The PDK used here is IHP SG13G2 with a modified .lib file: the timing, capacitance and power values were changed, while the .lef, .gds and wire RC files are unchanged. All results below are for the modified .lib, and differ from what the original PDK gives.

**src/rtl/tv_recorder.sv**
```systemverilog
// Test-vector recorder: captures {stimulus,response} words into a sync-read buffer and
// streams them back in capture order over valid/ready. Optional checker: TVREC_CHECK_EN.
module tv_recorder #(
  parameter int WIDTH = 17,
  parameter int DEPTH = 101
`ifdef TVREC_CHECK_EN
  ,
  parameter int RW    = 3
`endif
) (
  input  logic                         clk,
  input  logic                         reset,
  input  logic                         start,
  input  logic                         stop,
  input  logic                         in_valid,
  input  logic [WIDTH-1:0]             in_word,
  input  logic                         dump_req,
  output logic                         out_valid,
  input  logic                         out_ready,
  output logic [WIDTH-1:0]             out_word,
  output logic                         out_last,
  output logic [$clog2(DEPTH+1)-1:0]   count,
  output logic                         full,
  output logic                         overflow,
  output logic                         busy
`ifdef TVREC_CHECK_EN
  ,
  input  logic [RW-1:0]                exp_word,
  output logic [15:0]                  err_count
`endif
);

  // state    | meaning
  // S_IDLE   | after reset, buffer considered empty
  // S_RECORD | capturing in_valid words at mem[count]
  // S_HOLD   | capture finished, contents kept for (re)dump
  // S_DUMP   | streaming mem[0..count-1] out
  typedef enum logic [1:0] {S_IDLE, S_RECORD, S_HOLD, S_DUMP} state_e;

  localparam int CW = $clog2(DEPTH + 1);
  localparam logic [CW-1:0] DEPTH_C = CW'(DEPTH);
  localparam logic [CW-1:0] ONE     = CW'(1);

  state_e          state_q, state_d;
  logic [CW-1:0]   count_q, count_d;
  logic [CW-1:0]   rd_ptr_q, rd_ptr_d;
  logic            overflow_q, overflow_d;
  logic            out_valid_q, out_valid_d;
  logic            wr_en;
  logic            fire;
  logic            is_last;
  logic [CW-1:0]   count_inc;
  logic [CW-1:0]   rd_next;
  logic [CW-1:0]   rd_addr;
  logic [WIDTH-1:0] rd_data_q;
  logic [WIDTH-1:0] mem [DEPTH];

  assign fire      = (state_q == S_DUMP) && out_valid_q && out_ready;
  assign is_last   = (rd_ptr_q == count_q - ONE);
  assign count_inc = count_q + ONE;
  // Look one entry ahead on a transfer so the next word lands with no bubble.
  assign rd_next   = rd_ptr_q + (fire ? ONE : '0);
  assign rd_addr   = (rd_next < DEPTH_C) ? rd_next : '0;

  always_comb begin
    state_d     = state_q;
    count_d     = count_q;
    rd_ptr_d    = rd_ptr_q;
    overflow_d  = overflow_q;
    out_valid_d = out_valid_q;
    wr_en       = 1'b0;
    case (state_q)
      S_IDLE: begin
        if (start) begin
          state_d    = S_RECORD;
          count_d    = '0;
          overflow_d = 1'b0;
        end else if (dump_req && (count_q != '0)) begin
          state_d     = S_DUMP;
          rd_ptr_d    = '0;
          out_valid_d = 1'b0;
        end
      end
      S_RECORD: begin
        if (start) begin
          count_d    = '0;
          overflow_d = 1'b0;
        end else begin
          if (in_valid) begin
            wr_en   = 1'b1;
            count_d = count_inc;
            if (count_inc == DEPTH_C) state_d = S_HOLD;
          end
          if (stop) state_d = S_HOLD;
        end
      end
      S_HOLD: begin
        if (start) begin
          state_d    = S_RECORD;
          count_d    = '0;
          overflow_d = 1'b0;
        end else begin
          if (in_valid) overflow_d = 1'b1;
          if (dump_req && (count_q != '0)) begin
            state_d     = S_DUMP;
            rd_ptr_d    = '0;
            out_valid_d = 1'b0;
          end
        end
      end
      S_DUMP: begin
        if (in_valid) overflow_d = 1'b1;
        if (!out_valid_q) begin
          out_valid_d = 1'b1;
        end else if (out_ready) begin
          if (is_last) begin
            out_valid_d = 1'b0;
            rd_ptr_d    = '0;
            state_d     = S_HOLD;
          end else begin
            rd_ptr_d = rd_ptr_q + ONE;
          end
        end
      end
      default: state_d = S_IDLE;
    endcase
  end

  always_ff @(posedge clk) begin
    if (!reset) begin
      state_q     <= S_IDLE;
      count_q     <= '0;
      rd_ptr_q    <= '0;
      overflow_q  <= 1'b0;
      out_valid_q <= 1'b0;
    end else begin
      state_q     <= state_d;
      count_q     <= count_d;
      rd_ptr_q    <= rd_ptr_d;
      overflow_q  <= overflow_d;
      out_valid_q <= out_valid_d;
    end
  end

  // Buffer RAM: not reset, synchronous read.
  always_ff @(posedge clk) begin
    if (wr_en) mem[count_q] <= in_word;
    rd_data_q <= mem[rd_addr];
  end

  assign out_valid = out_valid_q;
  assign out_word  = out_valid_q ? rd_data_q : '0;
  assign out_last  = out_valid_q && is_last;
  assign count     = count_q;
  assign full      = (count_q == DEPTH_C);
  assign overflow  = overflow_q;
  assign busy      = (state_q == S_RECORD) || (state_q == S_DUMP);

`ifdef TVREC_CHECK_EN
  logic [15:0] err_q, err_d;

  always_comb begin
    err_d = err_q;
    if (start && ((state_q == S_IDLE) || (state_q == S_RECORD) || (state_q == S_HOLD))) begin
      err_d = '0;
    end else if (wr_en && (in_word[RW-1:0] != exp_word) && (err_q != 16'hFFFF)) begin
      err_d = err_q + 16'd1;
    end
  end

  always_ff @(posedge clk) begin
    if (!reset) err_q <= '0;
    else        err_q <= err_d;
  end

  assign err_count = err_q;
`endif

endmodule
```
**config.mk**
```make
export PLATFORM = ihp-sg13g2
export DESIGN_NAME = tv_recorder
export DESIGN_NICKNAME = d
export VERILOG_FILES = /design/src/rtl/tv_recorder.sv
export SDC_FILE = /design/constraint.sdc
export NUM_CORES = 2
export LEC_CHECK = 0
export BUFFER_PORTS_ARGS = -buffer_cell sg13g2_buf_2
export CAP_MARGIN = 20
export CORE_MARGIN = 20
export CORE_UTILIZATION = 30
export CTS_CLUSTER_DIAMETER = 30
export DETAILED_ROUTE_END_ITERATION = 10
export LIB_FILES = /design/modified/sg13g2_stdcell_typ_1p20V_25C.lib
export PLACE_DENSITY_LB_ADDON = 0.08
export SLEW_MARGIN = 20
export SYNTH_ARGS = -nofsm -noshare
export SYNTH_HDL_FRONTEND = slang
export SYNTH_SLANG_ARGS = --single-unit
```
**constraint.sdc**
```tcl
create_clock -name clk -period 6.3 [get_ports clk]
set_clock_uncertainty 0.2 [all_clocks]
set_input_delay 0 -clock clk [delete_from_list [all_inputs] [get_ports clk]]
set_output_delay 0 -clock clk [all_outputs]
set_load 0.02 [all_outputs]
```
**ihp-sg13g2_excerpts/config.mk**
```make
# Excerpt of ihp-sg13g2/config.mk
# A value set with ?= is a default, which the design's own settings replace.
export DONT_USE_CELLS += \
sg13g2_lgcp_1 \
sg13g2_sighold \
sg13g2_slgcp_1 \
sg13g2_dfrbp_2
export CORE_MARGIN ?= 17.5
export PLACE_DENSITY ?= 0.65
export MIN_ROUTING_LAYER    ?= Metal2
export MAX_ROUTING_LAYER    ?= Metal5
```
**ihp-sg13g2_excerpts/tech.lef**
```lef
# Excerpt of ihp-sg13g2/lef/sg13g2_tech.lef
LAYER Metal2
  TYPE ROUTING ;
  DIRECTION VERTICAL ;
  PITCH 0.48 ;
  WIDTH 0.20 ;
END Metal2
LAYER Metal3
  TYPE ROUTING ;
  DIRECTION HORIZONTAL ;
  PITCH 0.42 ;
  WIDTH 0.20 ;
END Metal3
LAYER Metal4
  TYPE ROUTING ;
  DIRECTION VERTICAL ;
  PITCH 0.48 ;
  WIDTH 0.20 ;
END Metal4
LAYER Metal5
  TYPE ROUTING ;
  DIRECTION HORIZONTAL ;
  PITCH 0.42 ;
  WIDTH 0.20 ;
END Metal5
# Excerpt of ihp-sg13g2/lef/sg13g2_stdcell.lef
SITE CoreSite
  CLASS CORE ;
  SIZE 0.48 BY 3.78 ;
END CoreSite
```
**ihp-sg13g2_excerpts/setRC.tcl**
```tcl
# Excerpt of ihp-sg13g2/setRC.tcl
# kohm/um and pF/um, for estimates until the routed wires are extracted.
set_layer_rc -layer Metal2 -resistance 2.53519E-03 -capacitance 1.69121E-04
set_layer_rc -layer Metal3 -resistance 1.54329E-03 -capacitance 1.82832E-04
set_layer_rc -layer Metal4 -resistance 6.31424E-04 -capacitance 1.66454E-04
set_layer_rc -layer Metal5 -resistance 6.84051E-04 -capacitance 8.57431E-05
set_wire_rc -signal -resistance 2.07259E-03 -capacitance 1.73072E-04
set_wire_rc -clock -resistance 2.48603E-03 -capacitance 1.44812E-04
```
**ihp-sg13g2_excerpts/modified/cells.lib**
```liberty
/* Modified .lib (not the original IHP SG13G2 values) */
/* An excerpt, not the whole library; the values are the modified ones that the flow read. It holds,
   for a selection of cell families, the type with the most instances after synthesis. Some cells of
   the worst setup path after layout are included. Some of that path's arcs have their delay table,
   with only the index points near the path's slews and loads. Further tables are examples, with
   their first few index points only. Everything else is left out. */
/* /design/modified/sg13g2_stdcell_typ_1p20V_25C.lib (modified) */
library (sg13g2_stdcell_typ_1p20V_25C) {
  delay_model : table_lookup;
  capacitive_load_unit (1,pf);
  leakage_power_unit : "1pW";
  time_unit : "1ns";
  voltage_unit : "1V";
  nom_voltage : 1.2;
  power_lut_template (POWER_7x7ds1) {
    variable_1 : input_transition_time;
    variable_2 : total_output_net_capacitance;
  }
  lu_table_template (TIMING_DELAY_7x7ds1) {
    variable_1 : input_net_transition;
    variable_2 : total_output_net_capacitance;
  }
  power_lut_template (passive_POWER_7x1ds1) {
    variable_1 : input_transition_time;
  }
  cell (sg13g2_a21oi_1) {
    area : 9.072;
    cell_leakage_power : 207.203;
    pin (Y) {
      direction : "output";
      function : "!((A1*A2)+B1)";
      timing () {
        related_pin : "A1";
        timing_sense : negative_unate;
        timing_type : combinational;
        cell_rise (TIMING_DELAY_7x7ds1) {
          index_1 ("0.0186, 0.0966, 0.174");
          index_2 ("0.001, 0.0234, 0.039");
          values ( \
            "0.0492557, 0.187638, 0.282173", \
            "0.0762802, 0.22172, 0.3167", \
            "0.0910734, 0.250375, 0.346563" \
          );
        }
      }
    }
    pin (A1) {
      direction : "input";
      capacitance : 0.00271253;
      rise_capacitance : 0.00268733;
      fall_capacitance : 0.00273773;
    }
    pin (A2) {
      direction : "input";
      capacitance : 0.00274454;
      rise_capacitance : 0.00278624;
      fall_capacitance : 0.00270284;
    }
    pin (B1) {
      direction : "input";
      capacitance : 0.00259046;
      rise_capacitance : 0.00265392;
      fall_capacitance : 0.00252701;
    }
  }
  cell (sg13g2_and2_1) {
    area : 9.072;
    cell_leakage_power : 255.955;
    pin (X) {
      direction : "output";
      function : "(A*B)";
      timing () {
        related_pin : "B";
        timing_sense : positive_unate;
        timing_type : combinational;
        cell_fall (TIMING_DELAY_7x7ds1) {
          index_1 ("0.0186, 0.0966, 0.174");
          index_2 ("0.001, 0.0234");
          values ( \
            "0.101998, 0.195822", \
            "0.161627, 0.257328", \
            "0.200631, 0.298569" \
          );
        }
      }
    }
    pin (A) {
      direction : "input";
      capacitance : 0.0029748;
      rise_capacitance : 0.00297691;
      fall_capacitance : 0.00297267;
    }
    pin (B) {
      direction : "input";
      capacitance : 0.00296726;
      rise_capacitance : 0.00302971;
      fall_capacitance : 0.00290481;
    }
  }
  cell (sg13g2_buf_1) {
    area : 7.2576;
    cell_leakage_power : 129.071;
    pin (X) {
      direction : "output";
      function : "A";
    }
    pin (A) {
      direction : "input";
      capacitance : 0.00248973;
      rise_capacitance : 0.002522;
      fall_capacitance : 0.00245746;
    }
  }
  cell (sg13g2_dfrbpq_1) {
    area : 48.9888;
    cell_leakage_power : 1005.72;
    pin (Q) {
      direction : "output";
      function : "IQ";
      timing () {
        related_pin : "CLK";
        timing_sense : non_unate;
        timing_type : rising_edge;
        cell_fall (TIMING_DELAY_7x7ds1) {
          index_1 ("0.0186, 0.0966");
          index_2 ("0.039, 0.0648, 0.108");
          values ( \
            "0.397282, 0.4904, 0.646218", \
            "0.459013, 0.552083, 0.707655" \
          );
        }
      }
    }
    pin (CLK) {
      direction : "input";
      capacitance : 0.00307434;
      rise_capacitance : 0.00329598;
      fall_capacitance : 0.00281577;
      internal_power () {
        rise_power (passive_POWER_7x1ds1) {
          index_1 ("0.0186, 0.0966");
          values ( \
            "0.0138085, 0.0133256" \
          );
        }
      }
    }
    pin (D) {
      direction : "input";
      capacitance : 0.00157578;
      rise_capacitance : 0.00156458;
      fall_capacitance : 0.00158699;
    }
    pin (RESET_B) {
      direction : "input";
      capacitance : 0.00564619;
      rise_capacitance : 0.00565721;
      fall_capacitance : 0.005637;
    }
    ff (IQ,IQN) {
      clear : "RESET_B'";
      clocked_on : "CLK";
      next_state : "D";
    }
  }
  cell (sg13g2_dlygate4sd3_1) {
    area : 16.3296;
    pin (X) {
      direction : "output";
      function : "A";
      timing () {
        related_pin : "A";
        timing_sense : positive_unate;
        timing_type : combinational;
        cell_rise (TIMING_DELAY_7x7ds1) {
          index_1 ("0.0186, 0.0966, 0.174");
          index_2 ("0.001, 0.0234, 0.039");
          values ( \
            "0.510675, 0.625973, 0.692341", \
            "0.57079, 0.686144, 0.752392", \
            "0.615198, 0.730429, 0.796965" \
          );
        }
      }
    }
    pin (A) {
      direction : "input";
      capacitance : 0.00165193;
      rise_capacitance : 0.00163148;
      fall_capacitance : 0.00167239;
    }
  }
  cell (sg13g2_inv_1) {
    area : 5.4432;
    cell_leakage_power : 134.197;
    pin (Y) {
      direction : "output";
      function : "!(A)";
      timing () {
        related_pin : "A";
        timing_sense : negative_unate;
        timing_type : combinational;
        cell_rise (TIMING_DELAY_7x7ds1) {
          index_1 ("0.0186, 0.0966, 0.174");
          index_2 ("0.001, 0.0234");
          values ( \
            "0.0351656, 0.145174", \
            "0.0681151, 0.217818", \
            "0.0845754, 0.275361" \
          );
        }
      }
    }
    pin (A) {
      direction : "input";
      capacitance : 0.0031542;
      rise_capacitance : 0.00321112;
      fall_capacitance : 0.00309728;
    }
  }
  cell (sg13g2_mux2_1) {
    area : 18.144;
    cell_leakage_power : 374.435;
    pin (X) {
      direction : "output";
      function : "(!S*A0)+(S*A1)";
      timing () {
        related_pin : "A0";
        timing_sense : positive_unate;
        timing_type : combinational;
        cell_rise (TIMING_DELAY_7x7ds1) {
          index_1 ("0.0186, 0.0966");
          index_2 ("0.001, 0.0234, 0.039");
          values ( \
            "0.105757, 0.200291, 0.259712", \
            "0.153296, 0.248276, 0.307826" \
          );
        }
      }
      internal_power () {
        related_pin : "S";
        rise_power (POWER_7x7ds1) {
          index_1 ("0.0186, 0.0966");
          index_2 ("0.001, 0.0234, 0.039");
          values ( \
            "0.00726142, 0.0075659, 0.0075879", \
            "0.00718834, 0.00747738, 0.0075241" \
          );
        }
      }
    }
    pin (A0) {
      direction : "input";
      capacitance : 0.00358691;
      rise_capacitance : 0.00364168;
      fall_capacitance : 0.00353212;
    }
    pin (A1) {
      direction : "input";
      capacitance : 0.00372115;
      rise_capacitance : 0.0037757;
      fall_capacitance : 0.00366659;
    }
    pin (S) {
      direction : "input";
      capacitance : 0.0065149;
      rise_capacitance : 0.0065746;
      fall_capacitance : 0.0064552;
    }
  }
  cell (sg13g2_nand2_1) {
    area : 7.2576;
    cell_leakage_power : 158.429;
    pin (Y) {
      direction : "output";
      function : "!(A*B)";
    }
    pin (A) {
      direction : "input";
      capacitance : 0.0034054;
      rise_capacitance : 0.00345462;
      fall_capacitance : 0.00335618;
    }
    pin (B) {
      direction : "input";
      capacitance : 0.00351418;
      rise_capacitance : 0.00365332;
      fall_capacitance : 0.00337504;
    }
  }
  cell (sg13g2_nand2b_1) {
    area : 9.072;
    pin (Y) {
      direction : "output";
      function : "!(!A_N*B)";
      timing () {
        related_pin : "A_N";
        timing_sense : positive_unate;
        timing_type : combinational;
        cell_rise (TIMING_DELAY_7x7ds1) {
          index_1 ("0.3294, 0.6408, 1.263");
          index_2 ("0.001, 0.0234");
          values ( \
            "0.175586, 0.264451", \
            "0.227245, 0.324107", \
            "0.297878, 0.410748" \
          );
        }
      }
    }
    pin (A_N) {
      direction : "input";
      capacitance : 0.00264577;
      rise_capacitance : 0.00268108;
      fall_capacitance : 0.00261047;
    }
    pin (B) {
      direction : "input";
      capacitance : 0.00356994;
      rise_capacitance : 0.00370958;
      fall_capacitance : 0.00343031;
    }
  }
  cell (sg13g2_nor2_1) {
    area : 7.2576;
    cell_leakage_power : 166.676;
    pin (Y) {
      direction : "output";
      function : "!(A+B)";
      timing () {
        related_pin : "A";
        timing_sense : negative_unate;
        timing_type : combinational;
        cell_fall (TIMING_DELAY_7x7ds1) {
          index_1 ("0.0966, 0.174, 0.3294");
          index_2 ("0.001, 0.0234");
          values ( \
            "0.0627528, 0.150361", \
            "0.0811457, 0.193547", \
            "0.105763, 0.258701" \
          );
        }
      }
    }
    pin (A) {
      direction : "input";
      capacitance : 0.00319271;
      rise_capacitance : 0.00316279;
      fall_capacitance : 0.00322264;
    }
    pin (B) {
      direction : "input";
      capacitance : 0.00306501;
      rise_capacitance : 0.00314241;
      fall_capacitance : 0.00298761;
    }
  }
  cell (sg13g2_o21ai_1) {
    area : 9.072;
    cell_leakage_power : 317.866;
    pin (Y) {
      direction : "output";
      function : "!((A1+A2)*B1)";
      timing () {
        related_pin : "A2";
        timing_sense : negative_unate;
        timing_type : combinational;
        cell_rise (TIMING_DELAY_7x7ds1) {
          index_1 ("0.3294, 0.6408");
          index_2 ("0.0234, 0.039");
          values ( \
            "0.615111, 0.815549", \
            "0.795877, 1.03321" \
          );
        }
      }
      internal_power () {
        related_pin : "B1";
        rise_power (POWER_7x7ds1) {
          index_1 ("0.0186, 0.0966");
          index_2 ("0.001, 0.0234");
          values ( \
            "0.00215767, 0.00281199", \
            "0.00196227, 0.00251127" \
          );
        }
      }
    }
    pin (A1) {
      direction : "input";
      capacitance : 0.00394471;
      rise_capacitance : 0.00405309;
      fall_capacitance : 0.00383634;
    }
    pin (A2) {
      direction : "input";
      capacitance : 0.0039085;
      rise_capacitance : 0.00412722;
      fall_capacitance : 0.00368978;
    }
    pin (B1) {
      direction : "input";
      capacitance : 0.00375527;
      rise_capacitance : 0.00386056;
      fall_capacitance : 0.00364998;
    }
  }
  cell (sg13g2_or2_1) {
    area : 9.072;
    cell_leakage_power : 270.003;
    pin (X) {
      direction : "output";
      function : "(A+B)";
      timing () {
        related_pin : "A";
        timing_sense : positive_unate;
        timing_type : combinational;
        cell_rise (TIMING_DELAY_7x7ds1) {
          index_1 ("0.0186, 0.0966");
          index_2 ("0.001, 0.0234");
          values ( \
            "0.072713, 0.15782", \
            "0.120654, 0.206436" \
          );
        }
      }
    }
    pin (A) {
      direction : "input";
      capacitance : 0.00293781;
      rise_capacitance : 0.00292657;
      fall_capacitance : 0.00294905;
    }
    pin (B) {
      direction : "input";
      capacitance : 0.00273357;
      rise_capacitance : 0.00279526;
      fall_capacitance : 0.00267187;
    }
  }
  cell (sg13g2_tiehi) {
    area : 7.2576;
    cell_leakage_power : 112.648;
    pin (L_HI) {
      direction : "output";
      function : "1";
    }
  }
  cell (sg13g2_xnor2_1) {
    area : 14.5152;
    cell_leakage_power : 229.825;
    pin (Y) {
      direction : "output";
      function : "!(A^B)";
      timing () {
        related_pin : "A";
        timing_sense : non_unate;
        timing_type : combinational;
        cell_rise (TIMING_DELAY_7x7ds1) {
          index_1 ("0.0186, 0.0966");
          index_2 ("0.001, 0.0234, 0.039");
          values ( \
            "0.0951932, 0.326226, 0.483607", \
            "0.143391, 0.38252, 0.540538" \
          );
        }
      }
    }
    pin (A) {
      direction : "input";
      capacitance : 0.00528448;
      rise_capacitance : 0.00531568;
      fall_capacitance : 0.00525328;
    }
    pin (B) {
      direction : "input";
      capacitance : 0.00478301;
      rise_capacitance : 0.00480303;
      fall_capacitance : 0.00476299;
    }
  }
}
```
(results with the modified .lib)
---- Use of the excerpt's cells after synthesis ----
instances and area
  cell              number  area of all instances (µm²)
  mux2_1            1929    34999.8
  dfrbpq_1          1752    85828.4
  o21ai_1           522     4735.6
  nand2_1           350     2540.2
  nor2_1            297     2155.5
  buf_1             279     2024.9
  a21oi_1           206     1868.8
  inv_1             175     952.6
  and2_1            103     934.4
  nand2b_1          92      834.6
  or2_1             66      598.8
  xnor2_1           9       130.6
  tiehi             1       7.3
  other types (25)  1422    18934.7
  total             7203    156546.1

---- Slew, load and delay along the final worst setup path ----
Loads are pin plus wire capacitance. Wire resistance can move a delay away from a plain table lookup.
launch
  path kind ............................... flip-flop to flip-flop
  clock arrival at the launching flip-flop .. 0.8828 ns
arcs
  cell           pins      edge in and out  wire delay to the input (ns)  input transition (ns)  fanout  load (pF)  cell delay (ns)  output arrival (ns)
  dfrbpq_1       CLK to Q  rise to fall     0.0000                        0.0310                 7       0.0488     0.4414           1.3241
  buf_1          A to X    fall to fall     0.0010                        0.2509                 6       0.0406     0.3213           1.6464
  nor2_1         A to Y    fall to rise     0.0008                        0.1955                 7       0.0642     0.5799           2.2270
  nand2_2        B to Y    rise to fall     0.0009                        0.6640                 5       0.0503     0.4509           2.6789
  o21ai_1        A2 to Y   fall to rise     0.0004                        0.3735                 3       0.0248     0.6584           3.3376
  nand2b_1       A_N to Y  rise to rise     0.0010                        0.5454                 1       0.0032     0.2208           3.5594
  dlygate4sd3_1  A to X    rise to rise     0.0000                        0.0568                 3       0.0134     0.6039           4.1634
  and2_1         B to X    rise to rise     0.0002                        0.1080                 2       0.0195     0.2694           4.4329
  dlygate4sd3_1  A to X    rise to rise     0.0005                        0.1491                 5       0.0322     0.7533           5.1867
  nor2_1         A to Y    rise to fall     0.0002                        0.2127                 3       0.0210     0.1967           5.3835
  nand2_1        B to Y    fall to rise     0.0002                        0.1494                 2       0.0113     0.1362           5.5199
  o21ai_1        A2 to Y   rise to fall     0.0002                        0.1029                 1       0.0056     0.1498           5.6698
  and2_1         B to X    fall to fall     0.0001                        0.1289                 1       0.0025     0.1842           5.8542
  dlygate4sd3_1  A to X    fall to fall     0.0000                        0.0407                 1       0.0027     0.5580           6.4121
end of the path
  arrival time ............................ 6.4121 ns
  required time ........................... 6.7838 ns
  setup slack ............................. 0.3716 ns

(results with the modified .lib)
==> out/qor.yml <==
worst_slew_pin_slew_ps: 1230
critPathMaxFanout: 7
rsz0062_at_grt: "no"
pwr-share-seq_pct: 43.3
rows: 190
finalWorstSetupSlack_ps: 371.6
root_buffer: "buf_16"
cap_violations: 0
relSlewSlack_pct: 50.94
io_buffers: 52
power_density_mw_per_mm2: 205.2
yosysTopAreaCellShare_pct: 54.83
route.detailed.drc: 0
numClockSinks: 1752
final_max_slew_viol_count: 0
insertion_delay_ps: 910
hold_viol_final: 0
hp-class: "input pin to flop"
drv_fanout: 6
period_needed_ps: 5928
end_kind: "flop"
yosys.area.top_type: "dfrbpq_1"
crit_type: "flop to flop"
gp_congestion: 0.4606
die_width_um: 762.4
first_pass_iters: 5
fillerInstances: 30830
viasPerCell: 5.870
p_int_mw: 35.85
path_clk_slew_ps: 30
die-area_mm2: 0.5812
pwr-share-comb_pct: 1.3
tritoncts: "built"
timing.fmax_mhz: 168.7
antenna_found_initial: 18
netlist_instances: 7203
seq_area_mm2: 0.08583
p_sw_mw: 7.619
layout.nets: 10200
fin_tns_setup_ps: 0
syn_area_mm2: 0.1566
die_h_um: 762.4
clockPowerShare_pct: 55.4
fin_util_pct: 40.90
core-area_mm2: 0.5185
place_inst: 9246
grt_pass1_wl_um: 636600
leakage_nw: 39290
metal2_length_um: 231600
multi_input_area_mm2: 0.05994
place_ws_ps: 76.54
yosys.cell_types.count: 38
worstHoldStart: "in_word[11]"
setup_violations: 0
ys_seq_area_share_pct: 54.83
routedWlPerCell_um: 44.06
n_tap_cell: 0
synth_flop_cell: "dfrbpq_1"
metal3_length_um: 224000
grt_usage_pct: 10.26
antenna_left: 0
globalRoute.totalOverflow: 0
syn2layout_area_growth_pct: 35.46
status: "complete, but fails checks"
startpoint_type: "flop"
h-tree-depth: 7
grt_max_degree: 17
cts_buffer_depth: 5
route.metal4.wl_um: 12600
initial_core_util_pct: 30.19
worstPathRequired_ps: 6780
vias: 62400
io_pins: 53
violations: "fanout limit"
arrival_ps: 6410
switching_share_pct: 17.51
stdcell_count: 10630
vdd_drop_max_mv: 5.180
drive_gt1_share_pct: 12.32
yosys-top-cells-area: "dfrbpq_1 (55%), mux2_1 (22%), o21ai_1 (3.0%), buf_4 (1.8%), nand2_1 (1.6%)"
post-route-period-util_pct: 94.10
drt_iter0_markers: 3186
startpoint: "count[4]"
regToRegStartpoint: "count[4]"
wirelength_um: 468400
dr.max_layer_used: "Metal5"
avgSynthCellArea_um2: 21.73
yosysWarnings: 1
numCtsBuffers: 858
dp_hpwl_um: 359000
grt_pass1_vias: 66880
ys_ff_latch: 1752
cells by family after synthesis:
family | Yosys count | share of synthesized area [%]
buf+inv | 991 | 6.892
flops | 1752 | 54.83
mux | 1971 | 23.38
xor+xnor | 14 | 0.1298
compound gates | 1052 | 6.920
other cells | 1 | 0.004636
simple gates | 1422 | 7.848
metrics by stage:
stage | area, µm² | power (mW) | hold slack, ps
6_report | 212100 | 43.51 | 178.4
5_1_grt | 212000 | 44.35 | 58.63
4_1_cts | 211900 | 43.57 | 35.34
3_3_place_gp | 168200 | 19.57 | 230.3
3_5_place_dp | 168200 | 19.57 | 230.5
2_1_floorplan | 169300 | 19.31 | -32.71
cell usage in the layout (no fill, tap or decap), types with 51 or more instances in the layout:
| master | instances |
|---|---|
| tiehi | 1752 |
| inv_1 | 425 |
| buf_16 | 879 |
| o21ai_1 | 522 |
| nand3_1 | 190 |
| and2_1 | 103 |
| inv_2 | 151 |
| dfrbpq_1 | 1752 |
| a22oi_1 | 106 |
| dlygate4sd3_1 | 51 |
| buf_2 | 201 |
| nand2_1 | 347 |
| nor2_1 | 295 |
| a221oi_1 | 170 |
| a21oi_1 | 206 |
| or2_1 | 66 |
| nor3_1 | 111 |
| nand2b_1 | 92 |
| buf_1 | 884 |
| mux2_1 | 1929 |
power by group through the flow:
stage                     Clock (mW)  Sequential [mW]  Combinational (mW)
after CTS                       24.2             18.8               0.550
after detailed placement           0             19.0               0.529
after floorplan                    0             19.0               0.307
final                           24.1             18.8               0.552
after global placement             0             19.0               0.530
after global routing            24.9             18.8               0.628
layer usage:
| metal | GRT usage, % | up-vias |
|---|---|---|
| Metal5 | 0 | - |
| Metal4 | 0.3335 | 13 |
| Metal3 | 18.08 | 1199 |
| Metal2 | 23.05 | 29460 |
| Metal1 | - | 31720 |
layout make-up:
| type | count | share of cell area (%) |
|---|---|---|
| Timing Repair Buffer | 1173 | 4.583 |
| Sequential cell | 1752 | 40.47 |
| Multi-Input combinational cell | 4459 | 28.27 |
| Inverter | 176 | 0.4526 |
| Clock inverter | 403 | 1.170 |
| Antenna cell | 17 | 0.04364 |
| Tie cell | 1752 | 5.996 |
| Clock buffer | 898 | 19.01 |
state kept, by name (all words and copies together) (netlist names):
register and cells:
count 7, rd_ptr_q 7, rd_data_q 17, state_q 2, overflow 1, mem 1717
out_valid 1
final timing paths:
check	end	slack (ps)	depth (start not counted)
worst min-delay path	mem[54][11]	180	3
worst min register to register	mem[56][9]	310	1
worst max register to register	rd_ptr_q[5]	370	13
worst max-delay path	rd_ptr_q[5]	370	13
synth_stat cells, drive strengths merged (16+ instances only):
| cell type | n |
|---|---|
| a21o | 47 |
| a21oi | 207 |
| a221oi | 170 |
| a22oi | 106 |
| and2 | 103 |
| and4 | 17 |
| buf | 815 |
| dfrbpq | 1752 |
| inv | 176 |
| mux2 | 1929 |
| mux4 | 42 |
| nand2 | 354 |
| nand2b | 92 |
| nand3 | 190 |
| nand4 | 28 |
| nor2 | 300 |
| nor2b | 45 |
| nor3 | 113 |
| nor4 | 50 |
| o21ai | 522 |
| or2 | 66 |
| or3 | 16 |
| or4 | 18 |
timing repair:
| item | CTS | global route |
|---|---|---|
| gates resized for setup | 0 | 5 |
| hold buffers | 51 | 0 |
| setup endpoints to repair | 1 | 9 |
| setup buffers | 3 | 12 |
| pin swaps | 1 | 5 |
| hold endpoints to repair | 488 | 0 |
critical path, stage by stage (launching register included):
cell	delay [ps]
dfrbpq_1	440
buf_1	320
nor2_1	580
nand2_2	450
o21ai_1	660
nand2b_1	220
dlygate4sd3_1	600
and2_1	270
dlygate4sd3_1	750
nor2_1	200
nand2_1	140
o21ai_1	150
and2_1	180
dlygate4sd3_1	560
Note: power is estimated with default switching activity, not from simulation.
